===== src/rtl/partition_kv_sender_pkg.sv =====
// partition_kv_sender_pkg: key width and sender FSM state encodings shared by the
// partition output stage.
package partition_kv_sender_pkg;
  localparam int KEY_W = 16;
  typedef enum logic [1:0] {
    IDLE = 2'b00,
    REQ  = 2'b01,
    HOLD = 2'b10,
    SEND = 2'b11
  } state_t;
endpackage


===== src/rtl/kv_sync_fifo.sv =====
// kv_sync_fifo: circular-buffer FIFO whose head word is always visible on rd_data;
// a push while full is accepted only when a pop happens in the same cycle.
module kv_sync_fifo #(
  parameter int WIDTH  = 8,
  parameter int DEPTH  = 8,
  parameter int ADDR_W = 3
) (
  input  logic              clock,
  input  logic              reset_n,
  input  logic              wr_en,
  input  logic [WIDTH-1:0]  wr_data,
  input  logic              rd_en,
  output logic [WIDTH-1:0]  rd_data,
  output logic              full,
  output logic              empty,
  output logic [ADDR_W:0]   count
);
  localparam logic [ADDR_W:0] FULL_CNT = (ADDR_W + 1)'(DEPTH);
  logic [WIDTH-1:0]  mem_q [DEPTH];
  logic [ADDR_W-1:0] wr_ptr_q, wr_ptr_d, rd_ptr_q, rd_ptr_d;
  logic [ADDR_W:0]   count_q, count_d;
  logic              push, pop;
  always_comb begin
    pop      = rd_en && count_q != '0;
    push     = wr_en && (count_q != FULL_CNT || pop);
    wr_ptr_d = push ? wr_ptr_q + 1'b1 : wr_ptr_q;
    rd_ptr_d = pop ? rd_ptr_q + 1'b1 : rd_ptr_q;
    count_d  = count_q + {{ADDR_W{1'b0}}, push} - {{ADDR_W{1'b0}}, pop};
  end
  always_ff @(posedge clock) begin
    if (!reset_n) begin
      wr_ptr_q <= '0;
      rd_ptr_q <= '0;
      count_q  <= '0;
    end else begin
      wr_ptr_q <= wr_ptr_d;
      rd_ptr_q <= rd_ptr_d;
      count_q  <= count_d;
    end
  end
  always_ff @(posedge clock) begin
    if (push) mem_q[wr_ptr_q] <= wr_data;
  end
  assign rd_data = mem_q[rd_ptr_q];
  assign full    = count_q == FULL_CNT;
  assign empty   = count_q == '0;
  assign count   = count_q;
endmodule


===== src/rtl/partition_kv_sender.sv =====
// partition_kv_sender: buffers <key,value> pairs and serializes each value onto a
// PRECISION-wide lane after the reduce arbiter acks. PARTITION_KV_STATS_EN adds o_sent_count.
module partition_kv_sender
  import partition_kv_sender_pkg::*;
#(
  parameter int PRECISION = 16,
  parameter int DIMENSION = 2,
  parameter int DEPTH     = 8,
  parameter int ADDR_W    = 3
) (
  input  logic                           clock,
  input  logic                           reset_n,
  input  logic                           i_wr_en,
  input  logic [KEY_W-1:0]               i_key,
  input  logic [PRECISION*DIMENSION-1:0] i_value,
  output logic                           o_full,
  output logic                           o_empty,
  output logic                           o_request,
  input  logic                           i_ack,
  output logic [KEY_W-1:0]               o_key,
  output logic [PRECISION-1:0]           o_value,
`ifdef PARTITION_KV_STATS_EN
  output logic [15:0]                    o_sent_count,
`endif
  output logic                           o_overflow
);
  localparam int VAL_W = PRECISION * DIMENSION;
  localparam logic [7:0] LAST_D = 8'(DIMENSION - 1);
  state_t               state_q, state_d;
  logic [7:0]           d_q, d_d;
  logic [KEY_W-1:0]     key_q, key_d;
  logic [VAL_W-1:0]     shadow_q, shadow_d;
  logic [PRECISION-1:0] val_q, val_d;
  logic                 ovf_q, ovf_d;
  logic [KEY_W+VAL_W-1:0] head;
  logic [ADDR_W:0]      count;
  logic                 full, empty, pop, last;

  kv_sync_fifo #(.WIDTH(KEY_W + VAL_W), .DEPTH(DEPTH), .ADDR_W(ADDR_W)) u_fifo (
    .clock   (clock),
    .reset_n (reset_n),
    .wr_en   (i_wr_en),
    .wr_data ({i_key, i_value}),
    .rd_en   (pop),
    .rd_data (head),
    .full    (full),
    .empty   (empty),
    .count   (count)
  );

  always_ff @(posedge clock) begin
    if (!reset_n) begin
      state_q  <= IDLE;
      d_q      <= '0;
      key_q    <= '0;
      shadow_q <= '0;
      val_q    <= '0;
      ovf_q    <= 1'b0;
    end else begin
      state_q  <= state_d;
      d_q      <= d_d;
      key_q    <= key_d;
      shadow_q <= shadow_d;
      val_q    <= val_d;
      ovf_q    <= ovf_d;
    end
  end

  always_comb begin
    pop     = state_q == REQ && i_ack;
    last    = state_q == SEND && d_q == LAST_D;
    state_d = state_q;
    d_d     = d_q;
    case (state_q)
      IDLE: state_d = count != '0 ? REQ : IDLE;
      REQ:  state_d = i_ack ? HOLD : REQ;
      HOLD: begin
        state_d = SEND;
        d_d     = 8'd0;
      end
      default: begin
        state_d = !last ? SEND : count != '0 ? REQ : IDLE;
        d_d     = d_q + 8'd1;
      end
    endcase
  end

  // Dimension 0 is loaded at the ack so it shows in HOLD; each SEND cycle preloads the next one.
  always_comb begin
    key_d    = pop ? head[KEY_W+VAL_W-1 -: KEY_W] : key_q;
    shadow_d = pop ? head[VAL_W-1:0] : shadow_q;
    val_d    = pop ? head[PRECISION-1:0]
             : (state_q == SEND && !last) ? shadow_q[(d_q + 8'd1) * PRECISION +: PRECISION]
             : val_q;
    ovf_d    = ovf_q | (i_wr_en && full && !pop);
  end

`ifdef PARTITION_KV_STATS_EN
  logic [15:0] sent_q, sent_d;
  always_comb sent_d = last ? sent_q + 16'd1 : sent_q;
  always_ff @(posedge clock) begin
    if (!reset_n) sent_q <= '0;
    else sent_q <= sent_d;
  end
  assign o_sent_count = sent_q;
`endif

  always_comb begin
    o_request  = state_q == REQ;
    o_key      = key_q;
    o_value    = val_q;
    o_overflow = ovf_q;
    o_full     = full;
    o_empty    = empty && (state_q == IDLE || state_q == REQ);
  end
endmodule


===== config.mk =====
export PLATFORM = ihp-sg13g2
export DESIGN_NAME = partition_kv_sender
export DESIGN_NICKNAME = d
export VERILOG_FILES = /design/src/rtl/partition_kv_sender_pkg.sv /design/src/rtl/kv_sync_fifo.sv /design/src/rtl/partition_kv_sender.sv
export SDC_FILE = /design/constraint.sdc
export NUM_CORES = 1
export LEC_CHECK = 0
export BUFFER_PORTS_ARGS = -buffer_cell sg13g2_buf_2
export CORE_MARGIN = 25
export CORE_UTILIZATION = 58
export CTS_CLUSTER_DIAMETER = 30
export DETAILED_ROUTE_END_ITERATION = 10
export PLACE_DENSITY = 0.91
export SYNTH_ARGS = -nofsm -noshare
export SYNTH_HDL_FRONTEND = slang
export SYNTH_HIERARCHICAL = 1
export SYNTH_SLANG_ARGS = --single-unit
export TNS_END_PERCENT = 100

===== constraint.sdc =====
create_clock -name clock -period 2.8 [get_ports clock]
set_input_delay 0.28 -clock clock [delete_from_list [all_inputs] [get_ports clock]]
set_output_delay 0.28 -clock clock [all_outputs]
set_load 0.05 [all_outputs]

==> flow_metrics.py, run 1 <==
metrics = {
    "sta": {
        "fin_skew_ns": 0.00969,
        "hold_viol_final": 0,
        "fin_crit_ns": 2.66,
        "worstMarginPinSlew_ns": 0.549,
        "slew_violations": 0,
        "timing.final.crit_share_pct": 95.1,
        "rsz0062_at_grt": "false",
        "slew_headroom_pct": 78.1,
        "setup_viol": 0,
        "fmax_ghz": 0.375,
        "setup_ws_ns": 0.136,
        "fin_setup_tns_ns": 0,
        "drv_fanout": 1,
    },
    "clock_network": {
        "cts_sinks": 456,
        "cts_tree": "built",
        "post-cts-setup-buffers": 0,
        "cts_hold_buf": 0,
        "clk_pin_slew_ns": 0.02,
        "cts.htree.levels": 4,
        "worstSkewPairLatency_ns": 0.42,
        "numCtsBuffers": 126,
        "clockRootBuffer": "buf_8",
        "cts_max_path_buffers": 3,
        "cts-resized-gates": 0,
    },
    "routing": {
        "drcViolationCount": 0,
        "dr_wl_metal4_um": 5680,
        "drtIter0Drc": 1243,
        "drt-total-wl_um": 85300,
        "routed_via_density": 6.64,
        "wire_per_inst_um": 39.3,
        "vias": 14400,
        "firstDrtPassIters": 5,
        "dr_wl_metal3_um": 33800,
        "ant_nets": 0,
        "drt-metal2-wl_um": 45800,
    },
    "synthesis": {
        "syn_area_um2": 38400,
        "synth_cells": 1433,
        "synth-seq-cells": 456,
        "seq_area_frac_synth_pct": 58.2,
        "syn_area_per_cell_um2": 26.8,
        "yosys_warnings": 4,
        "synth.distinct_cells": 34,
    },
    "power": {
        "p_per_area_nw_per_um2": 454,
        "peakVddDrop_v": 0.00622,
        "p_leak_nw": 1510,
    },
    "global_routing": {
        "grt_pass1_wl_um": 126000,
        "grt_pass1_vias": 15100,
        "grt_usage_pct": 11.7,
        "grt_max_degree": 17,
        "overflow": 0,
        "antenna_found_initial": 0,
    },
    "placed_design": {
        "place_area_um2": 41800,
        "hpwl_um": 51000,
        "placement.setup.worst_slack_ns": 0.433,
        "gp_congestion": 0.507,
        "portBuffers": 87,
    },
    "floorplan": {
        "die_area_um2": 94400,
        "die_h_um": 307,
        "num_rows": 67,
        "die_w_um": 307,
        "pin_count": 88,
        "initial_core_util_pct": 59.1,
        "core_um2": 64900,
        "taps": 0,
    },
    "final_layout": {
        "final_nets": 2139,
        "area_growth_pct": 26.7,
        "diodes": 0,
        "fin_area_um2": 48600,
        "fin_util_pct": 74.9,
        "mostFrequentLayoutCells": "456 x dfrbpq_1, 456 x tiehi, 435 x mux2_1, 133 x buf_16, 124 x buf_1",
        "layout-drive-gt1-share_pct": 13.9,
    },
    "run_status": {
        "violations": "fanout limit",
        "outcome": "finished, violations left",
    },
    "setup_path": {
        "cp.required_ns": 3.09,
        "cp_max_fo": 8,
        "crit_type": "flip-flop to flip-flop",
        "critPathLaunchType": "flip-flop",
        "end_kind": "flip-flop",
        "arrival_ns": 2.96,
    },
    "job": {
        "max_cap_viol_count": 0,
    },
    "min_path": {
        "hp-class": "input pin to flip-flop",
    },
}
-- synth_stat cells --
master    number  share of area, %
nor4_2         6              0.34
nand2_1       43              0.81
tiehi          2             0.038
nand2b_2       1             0.038
and4_1         2             0.076
or2_1          3             0.071
and2_1         4             0.095
nand3_1       70               1.7
buf_4         17              0.64
nor2b_2        1             0.033
inv_1         13              0.18
nand4_1        3             0.085
dfrbpq_1     456                58
buf_16         2              0.24
buf_2         19              0.45
a22oi_1        3             0.085
a221oi_1       4              0.15
nor3_2         3              0.13
buf_8         22               1.4
or3_1          4              0.13
xnor2_1        1             0.038
nor4_1         3             0.085
o21ai_1        9              0.21
nor2_1        11              0.21
nand2b_1       6              0.14
mux4_1        96               9.5
mux2_1       435                21
or4_1          3              0.11
a21oi_1       66               1.6
a21o_1        16              0.53
xor2_1         3              0.11
nand3b_1       4              0.13
buf_1         97               1.8
nor2b_1        5              0.12
-- logic make-up (layout without fill, tap and decap cells) --
logic type                Yosys count  count (layout)  share of synthesized area (%)
muxes                             531             531                           30.1
DFF                               456             456                           58.2
and+or+nand+nor                   172             172                           4.26
buffers and inverters             170             452                           4.70
AOI/OAI and AO/OA                  98              98                           2.54
xor gates and xnor gates            4               4                          0.151
other                               2             456                         0.0378
-- stage by stage --
stage,hold slack [ns],power [mW],std cells
4_1_cts,0.0507,22.0,2169
6_report,0.0784,22.1,2169
5_1_grt,0.0547,22.5,2169
3_5_place_dp,0.292,11.7,1959
2_1_floorplan,0.278,11.3,1887
3_3_place_gp,0.286,11.6,1959
-- report_power, final --
group / internal (mW) / switching, mW / total (mW)
combinational: 0.824 / 0.704 / 1.53
sequential: 9.94 / 0.377 / 10.3
clock: 7.36 / 2.87 / 10.2
total: 18.1 / 3.95 / 22.1
-- layer usage --
metal	GRT usage (%)	part of all wire, %	vias to the layer above
Metal2	31.1	54	7080
Metal4	1.08	6.7	16
Metal5	0	0.095	-
Metal3	16.4	40	658
Metal1	-	-	6646
-- worst paths after layout --
path | startpoint | endpoint | slack, ns | cells after the start
worst min-delay path | reset_n | state_q[0] | 0.08 | 3
worst max register to register | state_q[0] | u_fifo/mem_q[3][15] | 0.14 | 9
worst min register to register | o_key[11] | o_key[11] | 0.30 | 2
worst max-delay path | state_q[0] | u_fifo/mem_q[3][15] | 0.14 | 9
-- cell type report --
type,instances,area (um^2)
Tie cell,456,3310
Fill cell,2041,16300
Sequential cell,456,22300
Clock buffer,148,6390
Timing Repair Buffer,229,1860
Inverter,13,70.8
Clock inverter,62,439
Multi-Input combinational cell,805,14200
-- sequential cells by signal (all words and copies together), names as in the netlist, named ones only --
register,cells
d_q,8
shadow_q,16
u_fifo/wr_ptr_q,3
o_key,16
u_fifo/rd_ptr_q,3
u_fifo/mem_q,384
o_overflow,1
state_q,2
u_fifo/count,4
o_value,16
-- worst max-delay path, cell delays in order, from the launching register on --
cell,delay (ns)
dfrbpq_1,0.26
nor2b_1,0.27
nand2_1,0.31
inv_1,0.13
nor4_2,0.10
buf_1,0.21
nor3_2,0.44
buf_1,0.27
buf_1,0.29
mux2_1,0.24
No activity file was read; power rests on OpenSTA's default activity.
==> run 2, diff against run 1 <==
Settings changed: CORE_ASPECT_RATIO set to 1.5.
==> run 2 against run 1 <==
  * The run still ends with fanout limit unresolved
  * Setup slack better by 0.19 ns
  * Clock power is 7% lower
  * Die area is 0.56% higher
  * Register-to-register slack better by 0.19 ns
  * Sequential power hardly changed
  * First-iteration DRC count is 0.40% lower
  * Clock skew is 0.0027 ns higher
  * Global-route usage is 0.85 points lower
  * Non-clock buffer count is 5 higher
  * Wire length is 7.3% lower
  * Core utilization is 0.79 points lower
  * Sequential cell count stayed put
==> flow_metrics.py, run 2 (synthesis results as in run 1) <==
metrics = {
    "global_routing": {
        "overflow": 0,
        "antenna_found_initial": 0,
        "grt_pass1_wl_um": 118000,
        "grt_usage_pct": 10.9,
        "grt_pass1_vias": 14400,
        "grt_max_degree": 17,
    },
    "sta": {
        "worstMarginPinSlew_ns": 0.521,
        "rsz0062_at_grt": "false",
        "fin_skew_ns": 0.0124,
        "fin_setup_tns_ns": 0,
        "drv_fanout": 1,
        "hold_viol_final": 0,
        "setup_viol": 0,
        "timing.final.crit_share_pct": 88.4,
        "slew_violations": 0,
        "fin_crit_ns": 2.48,
        "fmax_ghz": 0.404,
        "slew_headroom_pct": 79.2,
    },
    "routing": {
        "drcViolationCount": 0,
        "drtIter0Drc": 1238,
        "vias": 14000,
        "wire_per_inst_um": 36.8,
        "firstDrtPassIters": 5,
        "drt-total-wl_um": 79100,
        "ant_nets": 0,
        "routed_via_density": 6.50,
    },
    "power": {
        "power_mw": 21.3,
        "p_per_area_nw_per_um2": 443,
        "p_sw_share_pct": 17.4,
        "p_int_mw": 17.6,
        "p_seq_share_pct": 48.4,
        "combPwrFrac_pct": 7.1,
        "switchingPower_mw": 3.71,
        "p_leak_nw": 1500,
        "power_frac_clock_pct": 44.5,
        "peakVddDrop_v": 0.00707,
    },
    "floorplan": {
        "die_area_um2": 94900,
        "initial_core_util_pct": 59.2,
        "num_rows": 82,
        "die_w_um": 260,
        "core_um2": 64900,
        "die_h_um": 365,
        "pin_count": 88,
        "taps": 0,
    },
    "setup_path": {
        "slowest_stage": "nor3_2",
        "end_kind": "flip-flop",
        "crit_chain": "nor2b_1 -> nand2_1 -> inv_1 -> nor4_2 -> buf_1 -> nor3_2 -> buf_2 -> buf_1 -> mux2_1",
        "critPathMostFrequentCell": "buf_1",
        "cp.required_ns": 3.01,
        "critPathLaunchType": "flip-flop",
        "arrival_ns": 2.69,
        "cp_max_fo": 8,
        "slowest_delay_ns": 0.39,
        "critPathBufInv": 4,
        "cpLargestDelayFamily": "simple AND/OR/NAND/NOR gates",
        "crit_type": "flip-flop to flip-flop",
    },
    "clock_network": {
        "clockRootBuffer": "buf_16",
        "cts.htree.levels": 4,
        "cts_hold_buf": 0,
        "worstSkewPairLatency_ns": 0.33,
        "numCtsBuffers": 107,
        "clk_pin_slew_ns": 0.02,
        "cts-resized-gates": 0,
        "cts_tree": "built",
        "cts_max_path_buffers": 3,
        "cts_sinks": 456,
        "post-cts-setup-buffers": 0,
    },
    "final_layout": {
        "fin_area_um2": 48100,
        "final_nets": 2125,
        "mostFrequentLayoutCells": "456 x dfrbpq_1, 456 x tiehi, 435 x mux2_1, 140 x buf_1, 119 x buf_16",
        "largest-register": "u_fifo/mem_q",
        "fillers": 2208,
        "diodes": 0,
        "multi_input_area_um2": 14200,
        "largest_register_ffs": 384,
        "seq_area_um2": 22300,
        "area_growth_pct": 25.3,
        "layout-drive-gt1-share_pct": 12.9,
    },
    "min_path": {
        "hp-class": "input pin to flip-flop",
    },
    "job": {
        "max_cap_viol_count": 0,
    },
    "placed_design": {
        "portBuffers": 87,
        "place_area_um2": 41800,
        "gp_congestion": 0.508,
        "hpwl_um": 51900,
    },
    "run_status": {
        "outcome": "finished, violations left",
        "violations": "fanout limit",
    },
}
==> run 2: changes by cell type in the layout (fill, tap and decap cells not counted), moves of 8 or more <==
cell	delta
inv_1	-12
buf_16	-14
inv_2	-11
buf_2	-10
buf_1	+16
buf_8	+8
==> run 2: final cells by class <==
class,instances,area share (%)
inverter,13,0.147
clock inverter,42,0.679
sequential,456,46.5
multi-input combinational,805,29.6
timing repair buffer,234,3.89
tie,456,6.88
clock buffer,142,12.4
==> run 2: power groups by stage <==
stage	Combinational [mW]	Sequential [mW]	Clock (mW)
after floorplan	1.11	10.2	0
after global placement	1.36	10.3	0
after global routing	1.61	10.4	9.76
after detailed placement	1.41	10.3	0
final	1.51	10.3	9.49
after CTS	1.47	10.3	9.50
==> run 2: worst paths after layout <==
path,startpoint,to,slack (ns),cells after the start
worst max-delay path,state_q[0],u_fifo/mem_q[4][3],0.32,9
worst max register to register,state_q[0],u_fifo/mem_q[4][3],0.32,9
worst min-delay path,reset_n,state_q[0],0.20,3
worst min register to register,o_key[9],o_key[9],0.30,2
==> run 2: metrics by stage <==
stage	cells	setup WS [ns]	hold slack, ns	utilization [%]
final	2148	0.324	0.196	74.1
after floorplan	1887	1.07	0.278	-
after global placement	1964	0.503	0.287	64.4
after detailed placement	1964	0.449	0.292	64.4
after CTS	2148	0.366	0.143	74.1
after global routing	2148	0.153	0.143	74.1
==> run 2: layer usage <==
metal / GRT usage (%) / vias up / routed length, um
Metal5: 0 / - / 0
Metal3: 13.8 / 615 / 29000
Metal4: 0.816 / 2 / 4810
Metal2: 30.9 / 6745 / 45300
Metal1: - / 6603 / -
==> run 2: worst reg2reg max path: cells and delay by family, from the launching register on <==
kind	cells	stage delay, ns
simple gates	4	1.02
buf+inv	4	0.88
mux	1	0.24
flops	1	0.23
==> run 3, diff against run 2 <==
Settings changed: CORE_ASPECT_RATIO 1.5 to 1.4.
==> run 3 against run 2 <==
  * The run still ends with fanout limit unresolved
  * Critical endpoint is now u_fifo/mem_q[5][10]
  * Final cell count decreased by 0.42%
  * Sequential power hardly changed
  * Clock power down 0.7%
  * Power down 0.39%
  * Die area decreased by 0.18%
==> flow_metrics.py, run 3 (synthesis results as in run 1) <==
metrics = {
    "power": {
        "switchingPower_mw": 3.71,
        "combPwrFrac_pct": 7.1,
        "p_seq_share_pct": 48.5,
        "power_frac_clock_pct": 44.4,
        "peakVddDrop_v": 0.00927,
        "p_sw_share_pct": 17.5,
        "p_per_area_nw_per_um2": 443,
        "p_leak_nw": 1560,
        "p_int_mw": 17.5,
    },
    "clock_network": {
        "cts_hold_buf": 0,
        "cts_sinks": 456,
        "worstSkewPairLatency_ns": 0.34,
        "clk_pin_slew_ns": 0.02,
        "numCtsBuffers": 109,
        "post-cts-setup-buffers": 0,
        "cts.htree.levels": 4,
        "clockRootBuffer": "buf_16",
        "cts_tree": "built",
        "cts_max_path_buffers": 3,
        "cts-resized-gates": 0,
    },
    "sta": {
        "fin_setup_tns_ns": 0,
        "fin_crit_ns": 2.43,
        "fin_skew_ns": 0.0236,
        "fmax_ghz": 0.412,
        "setup_ws_ns": 0.373,
        "hold_viol_final": 0,
        "setup_viol": 0,
        "hold_slack_ns": 0.137,
        "slew_headroom_pct": 80.0,
        "rsz0062_at_grt": "false",
        "drv_fanout": 1,
        "worstMarginPinSlew_ns": 0.501,
        "slew_violations": 0,
        "timing.final.crit_share_pct": 86.7,
    },
    "routing": {
        "drt-total-wl_um": 78700,
        "maxUsedRoutingLayer": "Metal5",
        "routed_via_density": 6.43,
        "drcViolationCount": 0,
        "firstDrtPassIters": 5,
        "drtIter0Drc": 872,
        "drt-metal2-wl_um": 44600,
        "ant_nets": 0,
        "dr_wl_metal3_um": 30100,
        "wire_per_inst_um": 36.8,
        "vias": 13800,
        "dr_wl_metal4_um": 3950,
    },
    "final_layout": {
        "largest_register_ffs": 384,
        "diodes": 0,
        "area_growth_pct": 25.0,
        "layout-drive-gt1-share_pct": 12.8,
        "largest-register": "u_fifo/mem_q",
        "final_nets": 2121,
        "mostFrequentLayoutCells": "456 x dfrbpq_1, 456 x tiehi, 435 x mux2_1, 132 x buf_1, 122 x buf_16",
        "fin_util_pct": 73.3,
        "fin_area_um2": 48000,
    },
    "floorplan": {
        "taps": 0,
        "die_w_um": 267,
        "core_um2": 65500,
        "die_area_um2": 94800,
        "die_h_um": 354,
        "pin_count": 88,
        "num_rows": 80,
        "initial_core_util_pct": 58.6,
    },
    "setup_path": {
        "slowest_stage": "nor4_2",
        "slowest_delay_ns": 0.37,
        "cp.required_ns": 3.01,
        "critPathMostFrequentCell": "buf_1",
        "critPathLaunchType": "flip-flop",
        "arrival_ns": 2.63,
        "cp_max_fo": 8,
        "crit_chain": "nor2b_1 -> nand2_1 -> inv_1 -> nor4_2 -> buf_1 -> or3_1 -> buf_2 -> buf_1 -> mux2_1",
        "end_kind": "flip-flop",
        "crit_type": "flip-flop to flip-flop",
    },
    "placed_design": {
        "place_area_um2": 41800,
        "hpwl_um": 51400,
        "portBuffers": 87,
        "gp_congestion": 0.517,
        "placement.setup.worst_slack_ns": 0.486,
    },
    "global_routing": {
        "overflow": 0,
        "grt_usage_pct": 10.8,
        "grt_pass1_vias": 14500,
        "grt_max_degree": 17,
        "antenna_found_initial": 0,
        "grt_pass1_wl_um": 118000,
    },
    "min_path": {
        "hp-class": "input pin to flip-flop",
    },
    "run_status": {
        "violations": "fanout limit",
        "outcome": "finished, violations left",
    },
    "job": {
        "max_cap_viol_count": 0,
    },
}
run 3: cell types whose count changed in the layout (fill, tap and decap cells not counted), sizes merged:
cell  before  now
buf      376  364
inv       55   58
run 3: final timing paths:
path                    from  cells after the start                  end  slack, ns
setup / recovery  state_q[1]                      9  u_fifo/mem_q[5][10]       0.37
hold / removal       reset_n                      3           state_q[0]       0.14
setup reg to reg  state_q[1]                      9  u_fifo/mem_q[5][10]       0.37
hold reg to reg   o_overflow                      2           o_overflow       0.29
run 3: worst max-delay path: cells and delay by family (launching register included):
| family | cells | cell delay (ns) |
|---|---|---|
| buf+inv | 4 | 0.83 |
| flops | 1 | 0.26 |
| mux | 1 | 0.24 |
| simple gates | 4 | 0.97 |
run 3: area by class of cell:
| cell class | count | area, um^2 |
|---|---|---|
| clock buffer | 136 | 5860 |
| multi-input combinational | 805 | 14200 |
| timing repair buffer | 228 | 1830 |
| tie | 456 | 3310 |
| fill | 2218 | 17500 |
| inverter | 13 | 70.8 |
| sequential | 456 | 22300 |
| clock inverter | 45 | 328 |
run 3: power groups by stage:
stage               registers, mW  clock network (mW)  logic (mW)
floorplan                    10.2                   0        1.11
global placement             10.3                   0        1.36
detailed placement           10.3                   0        1.41
CTS                          10.3                9.42        1.48
global route                 10.3                9.69        1.62
finish                       10.3                9.42        1.51
run 3: per-stage QoR:
step                      std cells  total power [mW]
after global placement         1958              11.6
after global routing           2139              21.7
after floorplan                1887              11.3
after CTS                      2139              21.2
after detailed placement       1958              11.7
final                          2139              21.2
run 3: layer usage:
metal | vias to the layer above | global-route usage, %
Metal1 | 6585 | -
Metal2 | 6739 | 29.3
Metal3 | 435 | 14.7
Metal4 | 2 | 0.826
Metal5 | - | 0
